[config.mk]
export PLATFORM = ihp-sg13g2
export DESIGN_NAME = cluster_accumulator
export DESIGN_NICKNAME = d
export VERILOG_FILES = /design/src/rtl/kmeans_pkg.sv /design/src/rtl/cluster_acc_lane.sv /design/src/rtl/cluster_accumulator.sv
export SDC_FILE = /design/constraint.sdc
export NUM_CORES = 1
export LEC_CHECK = 0
export ABC_AREA = 1
export BUFFER_PORTS_ARGS = -buffer_cell sg13g2_buf_4
export CORE_MARGIN = 17
export CORE_UTILIZATION = 46
export DETAILED_ROUTE_END_ITERATION = 8
export PLACE_DENSITY_LB_ADDON = 0.08
export SLEW_MARGIN = 20
export SYNTH_ARGS = -nofsm -noshare
export SYNTH_HDL_FRONTEND = slang
export SYNTH_HIERARCHICAL = 1
export SYNTH_SLANG_ARGS = --single-unit
[constraint.sdc]
create_clock -name clk -period 3.2 [get_ports clk]
set_input_delay 0.32 -clock clk [delete_from_list [all_inputs] [get_ports clk]]
set_output_delay 0.32 -clock clk [all_outputs]
set_load 0.05 [all_outputs]
[src/rtl/kmeans_pkg.sv]
// Shared K-means constants and the accumulator state encoding.
// The downstream pixel_divider uses the same widths.
package kmeans_pkg;

  localparam int K     = 16;
  localparam int PIX_W = 8;
  localparam int SUM_W = 20;
  localparam int CNT_W = 12;
  localparam int CL_W  = $clog2(K);

  typedef enum logic [1:0] {
    ACCUM  = 2'd0,
    DIVIDE = 2'd1,
    DONE   = 2'd2
  } acc_state_e;

endpackage

[src/rtl/cluster_acc_lane.sv]
// One cluster lane: running component sum and member count.
// Optional feature macro: CLUSTER_ACC_SATURATE_EN (clamp instead of wrap).
module cluster_acc_lane
  import kmeans_pkg::*;
#(
  parameter int L_PIX_W = PIX_W,
  parameter int L_SUM_W = SUM_W,
  parameter int L_CNT_W = CNT_W
) (
  input  logic               clk,
  input  logic               reset,
  input  logic               clr_i,
  input  logic               add_en_i,
  input  logic [L_PIX_W-1:0] pix_i,
  output logic [L_SUM_W-1:0] sum_o,
  output logic [L_CNT_W-1:0] cnt_o,
  output logic               nonempty_o,
  output logic               ovf_o
);

  logic [L_SUM_W-1:0] sum_q, sum_d;
  logic [L_CNT_W-1:0] cnt_q, cnt_d;
  logic [L_SUM_W:0]   sum_ext;
  logic [L_CNT_W:0]   cnt_ext;

  // Widen by one bit so the carry out of each add is visible.
  assign sum_ext = {1'b0, sum_q} + {{(L_SUM_W + 1 - L_PIX_W){1'b0}}, pix_i};
  assign cnt_ext = {1'b0, cnt_q} + (L_CNT_W + 1)'(1);

  // Next-state for the lane: hold, or add with clamp/wrap on carry.
  always_comb begin
    sum_d = sum_q;
    cnt_d = cnt_q;
    if (add_en_i) begin
`ifdef CLUSTER_ACC_SATURATE_EN
      sum_d = sum_ext[L_SUM_W] ? {L_SUM_W{1'b1}} : sum_ext[L_SUM_W-1:0];
      cnt_d = cnt_ext[L_CNT_W] ? {L_CNT_W{1'b1}} : cnt_ext[L_CNT_W-1:0];
`else
      sum_d = sum_ext[L_SUM_W-1:0];
      cnt_d = cnt_ext[L_CNT_W-1:0];
`endif
    end
  end

  // Lane registers; cleared by reset or by the end-of-frame clear.
  always_ff @(posedge clk) begin
    if (reset || clr_i) begin
      sum_q <= '0;
      cnt_q <= '0;
    end else begin
      sum_q <= sum_d;
      cnt_q <= cnt_d;
    end
  end

  assign sum_o      = sum_q;
  assign cnt_o      = cnt_q;
  assign nonempty_o = |cnt_q;
  assign ovf_o      = add_en_i & (sum_ext[L_SUM_W] | cnt_ext[L_CNT_W]);

endmodule

[src/rtl/cluster_accumulator.sv]
// Per-frame K-means centroid accumulator feeding pixel_divider.
// Collects per-cluster sums/counts, presents them to the divider at end of
// frame, waits for completion, then clears for the next frame.
// Optional feature macro: CLUSTER_ACC_SATURATE_EN (lanes clamp instead of wrap).
module cluster_accumulator
  import kmeans_pkg::*;
(
  input  logic                 clk,
  input  logic                 reset,
  input  logic                 pix_valid,
  output logic                 pix_ready,
  input  logic [PIX_W-1:0]     pix_data,
  input  logic [CL_W-1:0]      pix_cluster,
  input  logic                 pix_last,
  output logic [K-1:0]         div_en,
  output logic [K*SUM_W-1:0]   div_dividend,
  output logic [K*CNT_W-1:0]   div_divisor,
  input  logic                 div_all_ready,
  output logic                 frame_done,
  output logic                 overflow
);

  acc_state_e state_q;
  logic       pix_ready_q;
  logic       frame_done_q;
  logic       blank_q;
  logic       overflow_q;

  logic           accept;
  logic           lane_clr;
  logic [K-1:0]   lane_en;
  logic [K-1:0]   mask;
  logic [K-1:0]   lane_ovf;

  assign accept   = pix_valid & pix_ready_q;
  assign lane_clr = (state_q == DONE);

  // Lane array: decode of the cluster tag, sums/counts and flattening.
  // A tag >= K matches no lane, so such a beat is accepted and dropped.
  for (genvar k = 0; k < K; k++) begin : g_lane
    logic [SUM_W-1:0] sum_k;
    logic [CNT_W-1:0] cnt_k;

    assign lane_en[k] = accept && (pix_cluster == CL_W'(k));

    cluster_acc_lane #(
      .L_PIX_W(PIX_W),
      .L_SUM_W(SUM_W),
      .L_CNT_W(CNT_W)
    ) u_lane (
      .clk       (clk),
      .reset     (reset),
      .clr_i     (lane_clr),
      .add_en_i  (lane_en[k]),
      .pix_i     (pix_data),
      .sum_o     (sum_k),
      .cnt_o     (cnt_k),
      .nonempty_o(mask[k]),
      .ovf_o     (lane_ovf[k])
    );

    assign div_dividend[k*SUM_W +: SUM_W] = sum_k;
    assign div_divisor[k*CNT_W +: CNT_W]  = cnt_k;
  end

  // Frame control: accumulate, hand off to the divider, single-cycle done.
  // The first DIVIDE cycle is a blanking cycle so a stale ready from the
  // previous frame cannot end this one; an empty frame leaves right after it.
  always_ff @(posedge clk) begin
    if (reset) begin
      state_q      <= ACCUM;
      pix_ready_q  <= 1'b1;
      frame_done_q <= 1'b0;
      blank_q      <= 1'b0;
      overflow_q   <= 1'b0;
    end else begin
      frame_done_q <= 1'b0;
      case (state_q)
        ACCUM: begin
          if (|lane_ovf) overflow_q <= 1'b1;
          if (accept && pix_last) begin
            state_q     <= DIVIDE;
            pix_ready_q <= 1'b0;
            blank_q     <= 1'b1;
          end
        end
        DIVIDE: begin
          blank_q <= 1'b0;
          if ((blank_q && (mask == '0)) || (!blank_q && div_all_ready)) begin
            state_q      <= DONE;
            frame_done_q <= 1'b1;
          end
        end
        DONE: begin
          state_q     <= ACCUM;
          pix_ready_q <= 1'b1;
          overflow_q  <= 1'b0;
        end
        default: begin
          state_q     <= ACCUM;
          pix_ready_q <= 1'b1;
          blank_q     <= 1'b0;
        end
      endcase
    end
  end

  assign pix_ready  = pix_ready_q;
  assign frame_done = frame_done_q;
  assign overflow   = overflow_q;
  assign div_en     = (state_q == DIVIDE) ? mask : '0;

endmodule
### After elaboration in Yosys (flattened, before gate mapping)

Index checks and enable logic that the tools add are counted.
W data, S select, Z words.

| storage, ports and cells | value |
|---|---|
| input bits | 17 |
| output and inout port bits | 531 |
| logic and storage cells | 183 |
| flip-flop bits (word level) | 518 |

| operators by class | value |
|---|---|
| muxes and demuxes | 11 |
| reduce and logical (&&, ||, !) cells | 48 |
| bitwise operators | 35 |
| equal/unequal tests | 20 |
| add/subtract/negate cells | 32 |

Operators by type and width:

| cell | number |
|---|---|
| $add A20 B8 Y21 | 16 |
| $add A12 B1 Y13 const B | 16 |
| $reduce_or A12 Y1 | 16 |
| $eq A4 B4 Y1 const B | 8 |
| $logic_and A1 B1 Y1 | 19 |
| $and A1 B1 Y1 | 17 |
| $eq A4 B3 Y1 const B | 4 |
| $logic_not A16 Y1 | 1 |
| $mux W16 | 1 |
| $or A1 B1 Y1 | 16 |
| $reduce_or A16 Y1 | 1 |
| $eq A4 B2 Y1 const B | 2 |
| $reduce_and A2 Y1 | 4 |
| $ne A2 B2 Y1 const B | 3 |
| $pmux W1 S2 | 3 |
| $eq A4 B1 Y1 const B | 1 |
| $logic_not A4 Y1 | 1 |
| $mux W1 | 4 |
| $mux W2 | 2 |
| $pmux W2 S2 | 1 |
| $eq A2 B1 Y1 const B | 1 |
| $eq A2 B2 Y1 const B | 1 |
| $logic_not A2 Y1 | 1 |
| $logic_or A1 B1 Y1 | 2 |
| other kinds (4) | 5 |

### Longest topological paths before layout

Gate-level depths: netlist of the first run.

| logic depth | value |
|---|---|
| depth after elaboration | 6 |
| depth in mapped cells | 19 |
| mapped depth without buffers | 19 |

### Modules after synthesis

Netlist of the first run, hierarchy kept.

Modules (own cells, without submodules):

| module | times used | area an instance (µm²) | cells each |
|---|---|---|---|
| cluster_acc_lane | 16 | 3104.4 | 212 |
| cluster_accumulator | 1 | 1146.7 | 104 |

### Least setup slack after synthesis of the first run

OpenSTA, ideal clock, no wires.

| path | value |
|---|---|
| path type | register to register |
| start point | register pix_ready_q (netlist: pix_ready) |
| end point | register g_lane[10].u_lane.sum_q[19] |
| slack | 1.473 ns |
| required time | 3.080 ns |
| period minus slack after synthesis | 1.727 ns |
| data arrival time | 1.606 ns |
| stages on the path, launching flop included | 11 |
| cell sequence | dfrbpq_1 nand4_1 nor3_1 nand4_1 nor2_1 nand4_1 nor3_2 nand3_1 nand2_1 nand2_1 nor2b_1 |

| between the ends | value |
|---|---|
| cells in the longest elaborated chain, start to end | 2 |

RTL lines:

| item | RTL line | source |
|---|---|---|
| from (decl) | cluster_accumulator.sv:24 | `logic pix_ready_q;` |
| from (signal assigned) | cluster_accumulator.sv:72 | `pix_ready_q <= 1'b1;` |
| from (signal assigned) | cluster_accumulator.sv:83 | `pix_ready_q <= 1'b0;` |
| from (signal assigned) | cluster_accumulator.sv:96 | `pix_ready_q <= 1'b1;` |
| $and A1 B1 Y1 | cluster_accumulator.sv:35 | `assign accept = pix_valid & pix_ready_q;` |
| $logic_and A1 B1 Y1 | cluster_accumulator.sv:44 | `assign lane_en[k] = accept && (pix_cluster == CL_W'(k));` |
| via lane_en[10] | cluster_accumulator.sv:31 | `logic [K-1:0] lane_en;` |
| to (signal assigned) | cluster_acc_lane.sv:51 | `sum_q <= sum_d;` |
| to (decl) | cluster_acc_lane.sv:21 | `logic [L_SUM_W-1:0] sum_q, sum_d;` |

The timed path passes the listed nets, and every way through them passes these cells.
A chain may end at the register's enable or synchronous reset.

### Worst setup path after layout of the first run

| path | value |
|---|---|
| start point | register pix_ready_q (netlist: pix_ready) |
| end point | register g_lane[7].u_lane.sum_q[19] |

| between the ends | value |
|---|---|
| cells in the longest elaborated chain, start to end | 2 |

RTL lines:

| item | RTL line |
|---|---|
| $and A1 B1 Y1 | cluster_accumulator.sv:35 |
| $logic_and A1 B1 Y1 | cluster_accumulator.sv:44 |
| via lane_en[7] | cluster_accumulator.sv:31 |
| to (signal assigned) | cluster_acc_lane.sv:51 |
| to (decl) | cluster_acc_lane.sv:21 |

The timed path passes the listed nets, and every way through them passes these cells.

==> out/metrics.yaml, run 1 <==
power:
  power.total_mw: 16.4
  power_leakage_nw: 3020
  vdd_drop_max_mv: 7.96
  p_per_area_nw_per_um2: 245
clock_network:
  hold_buffers: 0
  cts_post_setup_buffers_inserted: 0
  postCtsResizedCells: 0
  clock_sinks: 518
  clkSlewWorstSetupHoldPaths_ps: 20
  cts_buffers: 82
  cts_tree: "done"
  cts_max_level: 4
  cts_buffer_depth: 3
  root_buffer: "buf_16"
  insertion_delay_ps: 340
die:
  start_util_pct: 46.6
  nWellTaps: 0
  die-area_um2: 134000
  ios: 548
  core_area_um2: 109000
  die_h_um: 366
  die_x_um: 366
  row_count: 87
timing:
  finalCriticalPeriod_ps: 2570
  finalSetupTns_ps: 0
  clock-skew-final_ps: 10.8
  grt_setup_unrepaired: "no"
  post-route-period-util_pct: 80.4
  setup_viol: 0
  slew-limit-headroom_pct: 76.9
  max_freq_ghz: 0.389
  worst_slack_ps: 626
  drv_slew: 0
  worst_pin_slew_ps: 579
  whs_ps: 212
  hold_viol_final: 0
  drv_fanout: 1
status:
  violations: "fanout limit"
  status: "complete, but fails checks"
routing:
  drc: 0
  metal2Wirelength_mm: 61.5
  vias: 25890
  ant_nets: 0
  wl_metal4_mm: 3.00
  vias_per_cell: 5.47
  dr_wl_metal3_mm: 57.0
  wire_per_inst_um: 25.7
  wirelength_mm: 122
  drtPass1Iterations: 4
  drtIter0Drc: 1343
setup_path:
  rrSetupSlack_ps: 630
  criticalPathCategory: "flip-flop to flip-flop"
  worstSetupStartpointType: "flip-flop"
  reg2reg_to: "g_lane[7].u_lane/sum_o[19]"
  worst_r2r_path_depth: 10
  critPathRequiredTime_ps: 3420
  reg2reg_from: "pix_ready"
  startpoint: "pix_ready"
  endpoint_kind: "flip-flop"
  cp_max_fo: 7
  critPathCapture: "g_lane[7].u_lane/sum_o[19]"
  cp_data_arrival_time_ps: 2790
logic_synthesis:
  synth.distinct_cells: 27
  synth-seq-cells: 518
  synth_area_leaders: "dfrbpq_1 50%, nand2_1 7.0%, nor3_1 5.7%"
  yosys.cell_count.top_type: "dfrbpq_1"
  yosys_most_used_dff: "dfrbpq_1"
  netlist.area_leader.share_pct: 49.9
  synth_top_cell_by_area: "dfrbpq_1"
  ys_warn_count: 19
  postSynthAreaPerCell_um2: 14.5
  synth_cells: 3496
  synth.yosys.seq_area_share_pct: 49.9
  yosys-top-cells-count: "518 x dfrbpq_1, 492 x nand2_1, 439 x inv_1"
  syn_area_um2: 50800
min_path:
  min_path_type: "input pin to flip-flop"
grt:
  grt_pass1_vias: 25619
  grt_max_degree: 17
  track_usage_pct: 11.6
  antenna_found_initial: 1
  overflow: 0
  grt_pass1_wl_mm: 181
final_layout:
  area_delta_synth_final_pct: 32.3
  ff_latch_area_um2: 25400
  drive_above_1_share_pct: 16.1
  fin_cells: 4735
  final_core_util_pct: 61.6
  fillers: 5874
  multi_input_area_um2: 22200
  diodes: 0
  fin_nets: 4738
  design_area_um2: 67200
place:
  place_inst: 4637
  gp_congestion: 0.568
  placed_area_um2: 62800
  io_buffers: 547
  place_ws_ps: 539
  hpwlAfterDp_mm: 98.9
flow_run:
  maxCapViolations: 0
worst min path at each step:
stage / end / from / cells past startpoint / slack [ps]
after floorplan: blank_q / blank_q / 2 / 310
after global placement: g_lane[10].u_lane/sum_o[16] / g_lane[10].u_lane/sum_o[16] / 2 / 300
after detailed placement: g_lane[15].u_lane/sum_o[16] / g_lane[15].u_lane/sum_o[16] / 2 / 300
after CTS: frame_done / div_all_ready / 3 / 160
after global routing: frame_done / div_all_ready / 3 / 170
final: frame_done / div_all_ready / 3 / 210
sequential cells by signal (all words and copies together), names as in the netlist:
register and count:
pix_ready 1, state_q 2, blank_q 1, g_lane.u_lane/cnt_o 192, frame_done 1, overflow 1
g_lane.u_lane/sum_o 320
area by class of cell:
| cell class | count | share of cell area (%) |
|---|---|---|
| flip-flops and latches | 518 | 37.8 |
| multi-input cells | 2452 | 33.0 |
| repair buffers | 707 | 13.6 |
| clock buffers | 97 | 6.55 |
| tie cells | 518 | 5.59 |
| inverters | 442 | 3.59 |
| clock inverters | 1 | 0.0108 |
layout by cell type (no fill, tap or decap), types with 64 or more instances in the layout:
master / instances
nor2b_1: 65
inv_1: 439
nand4_1: 101
xor2_1: 64
nand2_2: 81
buf_16: 97
a21oi_1: 243
o21ai_1: 224
dfrbpq_1: 518
nor2_1: 381
nand3_1: 134
xnor2_1: 80
nor4_1: 96
and2_1: 80
nand2_1: 492
buf_1: 153
tiehi: 518
nor3_1: 320
buf_4: 547
metal layers:
layer | GRT usage [%] | part of all wire, %
Metal2 | 27.0 | 51
Metal3 | 19.8 | 47
Metal4 | 0.0845 | 2.5
Metal5 | 0.0586 | 0.13
worst max-delay path: stages (launching register included):
cell and delay, ps:
dfrbpq_1 270, nand4_1 520, nor3_1 590, nand4_1 190, nor2_1 110, nand4_1 280, nor3_2 180, nand3_1 130
nand2_1 60, nand2_1 60, nor2b_1 60
cell families after synthesis:
group / count (synthesis) / synth area share, %
buffers and inverters: 509 / 6.23
XOR/XNOR: 144 / 4.11
other: 17 / 0.243
flip-flops: 518 / 49.9
AND/OR/NAND/NOR: 1841 / 31.1
AO/OA/AOI/OAI: 467 / 8.34
where the power goes:
part	switching [mW]	total [mW]	internal [mW]
Clock	2.10	6.50	4.40
Combinational	0.724	1.01	0.283
Sequential	0.0596	8.94	8.88
Note: power is estimated with default switching activity, not from simulation.
==> inputs of run 2 (changes only) <==
==> constraint.sdc (replaced) <==
create_clock -name clk -period 2.55 [get_ports clk]
set_input_delay 0.255 -clock clk [delete_from_list [all_inputs] [get_ports clk]]
set_output_delay 0.255 -clock clk [all_outputs]
set_load 0.05 [all_outputs]
==> run 2 against run 1 <==
The run still ends with fanout limit unresolved. Clock skew fell by 2.3 ps. Final area is 0.30% higher. Global-route usage grew 0.13 points. Largest cell class unchanged. Largest power group unchanged. Highest routed layer unchanged.
==> out/metrics.yaml, run 2 (synthesis results as in run 1) <==
status:
  status: "complete, but fails checks"
  violations: "fanout limit"
final_layout:
  final_cell_mix: "550 x buf_4, 518 x dfrbpq_1, 518 x tiehi"
  fillers: 5838  # -0.61%
  multi_input_area_um2: 22200  # unchanged
  diodes: 0  # unchanged
  drive_above_1_share_pct: 16.2  # +0.12 points
  fin_nets: 4759  # +0.44%
  area_delta_synth_final_pct: 32.7
  final_common_cell: "buf_4"
  largest_reg_flops: 320  # unchanged
  ff_latch_area_um2: 25400  # unchanged
  final_core_util_pct: 61.8  # +0.18 points
timing:
  max_freq_ghz: 0.466  # +20%
  finalSetupTns_ps: 0  # unchanged
  drv_slew: 0  # unchanged
  slew-limit-headroom_pct: 72.3  # -4.6 points
  setup_viol: 0  # unchanged
  clock-skew-final_ps: 8.43  # -2.34 ps
  grt_setup_unrepaired: "no"
  hold_viol_final: 0  # unchanged
  post-route-period-util_pct: 84.2  # +3.8 points
  finalCriticalPeriod_ps: 2150  # -427 ps
  worst_pin_slew_ps: 694  # +114 ps
  drv_fanout: 1  # unchanged
routing:
  drtIter0Drc: 1305  # -2.8%
  vias: 26062  # +0.66%
  wire_per_inst_um: 25.8  # +0.47%
  ant_nets: 0  # unchanged
  drc: 0  # unchanged
  wirelength_mm: 123  # +0.92%
  drtPass1Iterations: 5  # +1
  vias_per_cell: 5.48  # +0.22%
power:
  pwr-share-seq_pct: 54.3  # about the same
  intPower_mw: 17.0  # +26%
  clockPowerShare_pct: 39.5  # about the same
  p_per_area_nw_per_um2: 307  # +25%
  pwr-share-comb_pct: 6.2  # about the same
  p_sw_mw: 3.64  # +26%
  vdd_drop_max_mv: 12.8  # +60%
  swShare_pct: 17.6  # +0.083 points
  power_leakage_nw: 3020  # -0.18%
grt:
  grt_pass1_vias: 25489  # -0.51%
  grt_max_degree: 17  # unchanged
  metal2_usage_pct: 27.1  # +0.10 points
  metal3_usage_pct: 20.1  # +0.31 points
  grt_busiest_layer: "Metal2"
  antenna_found_initial: 0  # -1
  overflow: 0  # unchanged
  grt_pass1_wl_mm: 183  # +0.84%
  grt_use_metal4_pct: 0.235  # +0.15 points
  track_usage_pct: 11.7  # +0.13 points
die:
  ios: 548  # unchanged
  core_area_um2: 109000  # unchanged
  die_x_um: 366  # unchanged
  die-area_um2: 134000  # unchanged
  die_h_um: 366  # unchanged
  nWellTaps: 0  # unchanged
  start_util_pct: 46.6  # unchanged
  row_count: 87  # unchanged
clock_network:
  cts_tree: "done"
  insertion_delay_ps: 340  # about the same
  cts_buffer_depth: 3  # unchanged
  cts_post_setup_buffers_inserted: 0  # unchanged
  cts_max_level: 4  # unchanged
  hold_buffers: 0  # unchanged
  root_buffer: "buf_16"
  cts_buffers: 82  # unchanged
  clock_sinks: 518  # unchanged
  clkSlewWorstSetupHoldPaths_ps: 30  # about the same
  postCtsResizedCells: 0  # unchanged
min_path:
  min_path_type: "input pin to flip-flop"
setup_path:
  endpoint_kind: "flip-flop"
  cp_max_fo: 7  # unchanged
  criticalPathCategory: "flip-flop to flip-flop"
  cp_data_arrival_time_ps: 2360  # -430 ps
  critPathRequiredTime_ps: 2760  # -660 ps
  worstSetupStartpointType: "flip-flop"
place:
  hpwlAfterDp_mm: 100  # +1.6%
  gp_congestion: 0.568  # about the same
  io_buffers: 547  # unchanged
flow_run:
  maxCapViolations: 0  # unchanged
-- run 2: cell count changes in the layout (fill, tap and decap cells not counted) --
cell,delta
buf_1,+12
buf_2,+5
buf_4,+3
buf_8,+1
-- run 2: final cells by class --
cell class              count  area share (%)
repair buffers            728            13.8
multi-input cells        2452            32.9
clock inverters             1          0.0108
tie cells                 518            5.58
inverters                 442            3.58
flip-flops and latches    518            37.6
clock buffers              97            6.53
-- run 2: power by group through the flow --
stage	logic (mW)	registers (mW)	clock network, mW
floorplan	0.712	11.4	0
global placement	1.27	11.3	0
detailed placement	1.28	11.3	0
CTS	1.28	11.2	8.24
global route	1.43	11.2	8.55
finish	1.28	11.2	8.17
-- run 2: through the flow --
stage	instance area [um^2]	instances	worst slack, ps	hold slack, ps	power [mW]
2_1_floorplan	54500	3997	823	307	12.1
3_3_place_gp	63000	4658	254	302	12.6
3_5_place_dp	63000	4658	219	304	12.6
4_1_cts	67400	4756	349	93.8	20.7
5_1_grt	67400	4756	86.2	117	21.2
6_report	67400	4756	403	136	20.7
-- run 2: worst max-delay path, stage by stage, from the launching register on --
cell	delay, ps
dfrbpq_1	260
nand4_1	350
nor3_1	410
inv_1	150
nor2_1	150
nand2_1	140
nor4_1	250
nand2_1	160
o21ai_1	120
a21oi_1	50
-- run 2: per-layer routing --
metal   share of wire, %  wire [um]
Metal5             0.016         20
Metal4               2.4       2970
Metal3                47      58100
Metal2                50      61600
-- run 2: path summary, 6_finish.rpt --
| kind | startpoint | endpoint | slack (ps) | depth (start not counted) |
|---|---|---|---|---|
| setup / recovery | pix_ready | g_lane[1].u_lane/cnt_o[11] | 400 | 9 |
| hold / removal | div_all_ready | frame_done | 140 | 3 |
| setup reg to reg | pix_ready | g_lane[1].u_lane/cnt_o[11] | 400 | 9 |
| hold reg to reg | g_lane[10].u_lane/sum_o[16] | g_lane[10].u_lane/sum_o[16] | 310 | 2 |
==> inputs of run 3 (changes only) <==
==> constraint.sdc (replaced) <==
create_clock -name clk -period 2.1 [get_ports clk]
set_input_delay 0.21 -clock clk [delete_from_list [all_inputs] [get_ports clk]]
set_output_delay 0.21 -clock clk [all_outputs]
set_load 0.05 [all_outputs]
==> run 3 against run 2 <==
The flow still finishes with violations (fanout limit). Clock power grew 21%. Critical path depth grew 4. Sequential share of layout area is 0.44 points lower. Critical endpoint is now g_lane[12].u_lane/sum_o[19]. Die area unchanged. Highest routed layer is now Metal4. Combinational power up 25%. Utilization grew 0.73 points. Global-route usage rose by 0.069 points. Sequential cell count unchanged. Power rose by 21%.
==> out/metrics.yaml, run 3 (synthesis results as in run 1) <==
die:
  die_h_um: 366  # unchanged
  die-area_um2: 134000  # unchanged
  die_x_um: 366  # unchanged
  start_util_pct: 46.6  # unchanged
  core_area_um2: 109000  # unchanged
  row_count: 87  # unchanged
  ios: 548  # unchanged
  nWellTaps: 0  # unchanged
routing:
  wire_per_inst_um: 25.6  # -0.96%
  vias: 26203  # +0.54%
  dr_wl_metal3_mm: 57.8  # -0.51%
  metal2Wirelength_mm: 62.9  # +2.0%
  drtPass1Iterations: 4  # -1
  wl_metal4_mm: 2.87  # -3.3%
  vias_per_cell: 5.42  # -1.1%
  drc: 0  # unchanged
  wirelength_mm: 124  # +0.65%
  ant_nets: 0  # unchanged
  drtIter0Drc: 1342  # +2.8%
setup_path:
  crit_path_top_delay_cell: "dfrbpq_1"
  worst_r2r_path_depth: 13  # +4
  cp_data_arrival_time_ps: 2160  # -200 ps
  criticalPathCategory: "flip-flop to flip-flop"
  cp_top_family: "simple AND/OR/NAND/NOR gates"
  reg2reg_to: "g_lane[12].u_lane/sum_o[19]"
  cp_cell_sequence: "nand4_1, buf_2, buf_1, nor3_1, buf_2, nand4_1, nor2_1, nand4_1, nor3_2, nand3_1, nand2_1, nand2_1, nor2b_1"
  endpoint_kind: "flip-flop"
  critPathRequiredTime_ps: 2320  # -440 ps
  reg2reg_from: "pix_ready"
  rrSetupSlack_ps: 160  # -250 ps
  critical_path_buf_inv_count: 3  # +2
  cp_max_fo: 7  # unchanged
  crit_top_cell: "nand4_1"
  worstSetupStartpointType: "flip-flop"
  slowest_delay_ps: 250  # -160 ps
clock_network:
  cts_tree: "done"
  cts_buffer_depth: 3  # unchanged
  clock_sinks: 518  # unchanged
  cts_buffers: 82  # unchanged
  insertion_delay_ps: 340  # about the same
  clkSlewWorstSetupHoldPaths_ps: 30  # about the same
  cts_max_level: 4  # unchanged
  root_buffer: "buf_16"
  hold_buffers: 0  # unchanged
final_layout:
  diodes: 0  # unchanged
  multi_input_area_um2: 22200  # +0.21%
  fin_nets: 4836  # +1.6%
  area_delta_synth_final_pct: 34.2
  fillers: 5781  # -0.98%
  ff_latch_area_um2: 25400  # unchanged
  final_common_cell: "buf_4"
  fin_cells: 4833  # +1.6%
  largest_reg_flops: 320  # unchanged
  drive_above_1_share_pct: 16.6  # +0.38 points
  design_area_um2: 68200  # +1.2%
  final_cell_mix: "556 x buf_4, 518 x dfrbpq_1, 518 x tiehi"
place:
  io_buffers: 547  # unchanged
  hpwlAfterDp_mm: 101  # +0.93%
  place_inst: 4730  # +1.5%
  place_ws_ps: -48.7  # -268 ps
  gp_congestion: 0.570  # +0.30%
  placed_area_um2: 63700  # +1.1%
timing:
  slew-limit-headroom_pct: 86.6  # +14 points
  finalCriticalPeriod_ps: 1940  # -203 ps
  worst_pin_slew_ps: 337  # -357 ps
  setup_viol: 0  # unchanged
  drv_fanout: 1  # unchanged
  worst_slack_ps: 156  # -247 ps
  hold_viol_final: 0  # unchanged
  whs_ps: 91.0  # -45.4 ps
  clock-skew-final_ps: 7.26  # -1.17 ps
  drv_slew: 0  # unchanged
  max_freq_ghz: 0.514  # +10%
  post-route-period-util_pct: 92.6  # +8.4 points
power:
  pwr-share-comb_pct: 6.4  # +0.2 points
  vdd_drop_max_mv: 13.1  # +2.8%
  pwr-share-seq_pct: 54.2  # about the same
  p_sw_mw: 4.40  # +21%
  clockPowerShare_pct: 39.4  # about the same
  swShare_pct: 17.5  # -0.081 points
  power_leakage_nw: 2980  # -1.2%
  p_per_area_nw_per_um2: 368  # +20%
  intPower_mw: 20.7  # +22%
status:
  violations: "fanout limit"
  status: "complete, but fails checks"
min_path:
  hold-path-cell-count: 3  # unchanged
  min_path_type: "input pin to flip-flop"
  worstHoldEndpoint: "state_q[1]"
  hp-start: "div_all_ready"
grt:
  overflow: 0  # unchanged
  grt_pass1_vias: 25557  # +0.27%
  grt_pass1_wl_mm: 184  # +0.61%
  antenna_found_initial: 0  # unchanged
  grt_max_degree: 17  # unchanged
  track_usage_pct: 11.8  # +0.069 points
flow_run:
  maxCapViolations: 0  # unchanged
run 3: cell count changes in the layout (fill, tap and decap cells not counted), moves of 3 or more:
cell,previous run,this run
buf_1,165,218
buf_2,12,22
buf_8,1,9
buf_4,550,556
nor2_1,381,378
nor2_2,9,12
run 3: worst max path at each step:
| stage | startpoint | slack, ps | end | cells past startpoint |
|---|---|---|---|---|
| floorplan | pix_ready | 370 | g_lane[10].u_lane/sum_o[19] | 10 |
| global placement | pix_cluster[0] | -2 | overflow | 14 |
| detailed placement | pix_cluster[0] | -50 | overflow | 14 |
| CTS | pix_ready | 20 | overflow | 14 |
| global route | pix_ready | -30 | overflow | 17 |
| finish | pix_ready | 160 | g_lane[12].u_lane/sum_o[19] | 13 |
run 3: worst min-delay path: stages:
cell and delay [ps]:
buf_4 60, nand2_1 60, a21oi_1 60
run 3: repair_timing:
item / in CTS / in global routing
pin swaps: 0 / 5
resized for setup: 2 / 7
setup buffers: 0 / 5
cloned: 0 / 0
endpoints found under the setup margin: 2 / 56
run 3: routing by layer:
metal,part of all wire (%),vias to the layer above,global-route usage [%]
Metal1,-,14129,-
Metal2,51,11623,27.6
Metal3,47,451,20.0
Metal4,2.3,0,0.0313
Metal5,0,-,0
run 3: metrics by stage:
step | power [mW] | utilization, % | TNS [ps]
2_1_floorplan | 14.7 | - | 0
3_3_place_gp | 15.3 | 58.4 | -2.18
3_5_place_dp | 15.3 | 58.4 | -96.6
4_1_cts | 25.2 | 62.4 | 0
5_1_grt | 25.8 | 62.5 | -49.3
6_report | 25.1 | 62.5 | 0
run 3: cell type report:
| class | instances | share of cell area [%] |
|---|---|---|
| clock buffer | 97 | 6.45 |
| clock inverter | 1 | 0.0106 |
| inverter | 442 | 3.54 |
| multi-input combinational | 2452 | 32.5 |
| sequential | 518 | 37.2 |
| tie | 518 | 5.51 |
| timing repair buffer | 805 | 14.8 |
run 3: power groups by stage:
stage          clock network, mW  logic [mW]  registers (mW)
3_3_place_gp                   0        1.58            13.7
2_1_floorplan                  0       0.865            13.9
6_report                    9.89        1.60            13.6
4_1_cts                     9.99        1.60            13.6
3_5_place_dp                   0        1.59            13.7
5_1_grt                     10.4        1.78            13.6
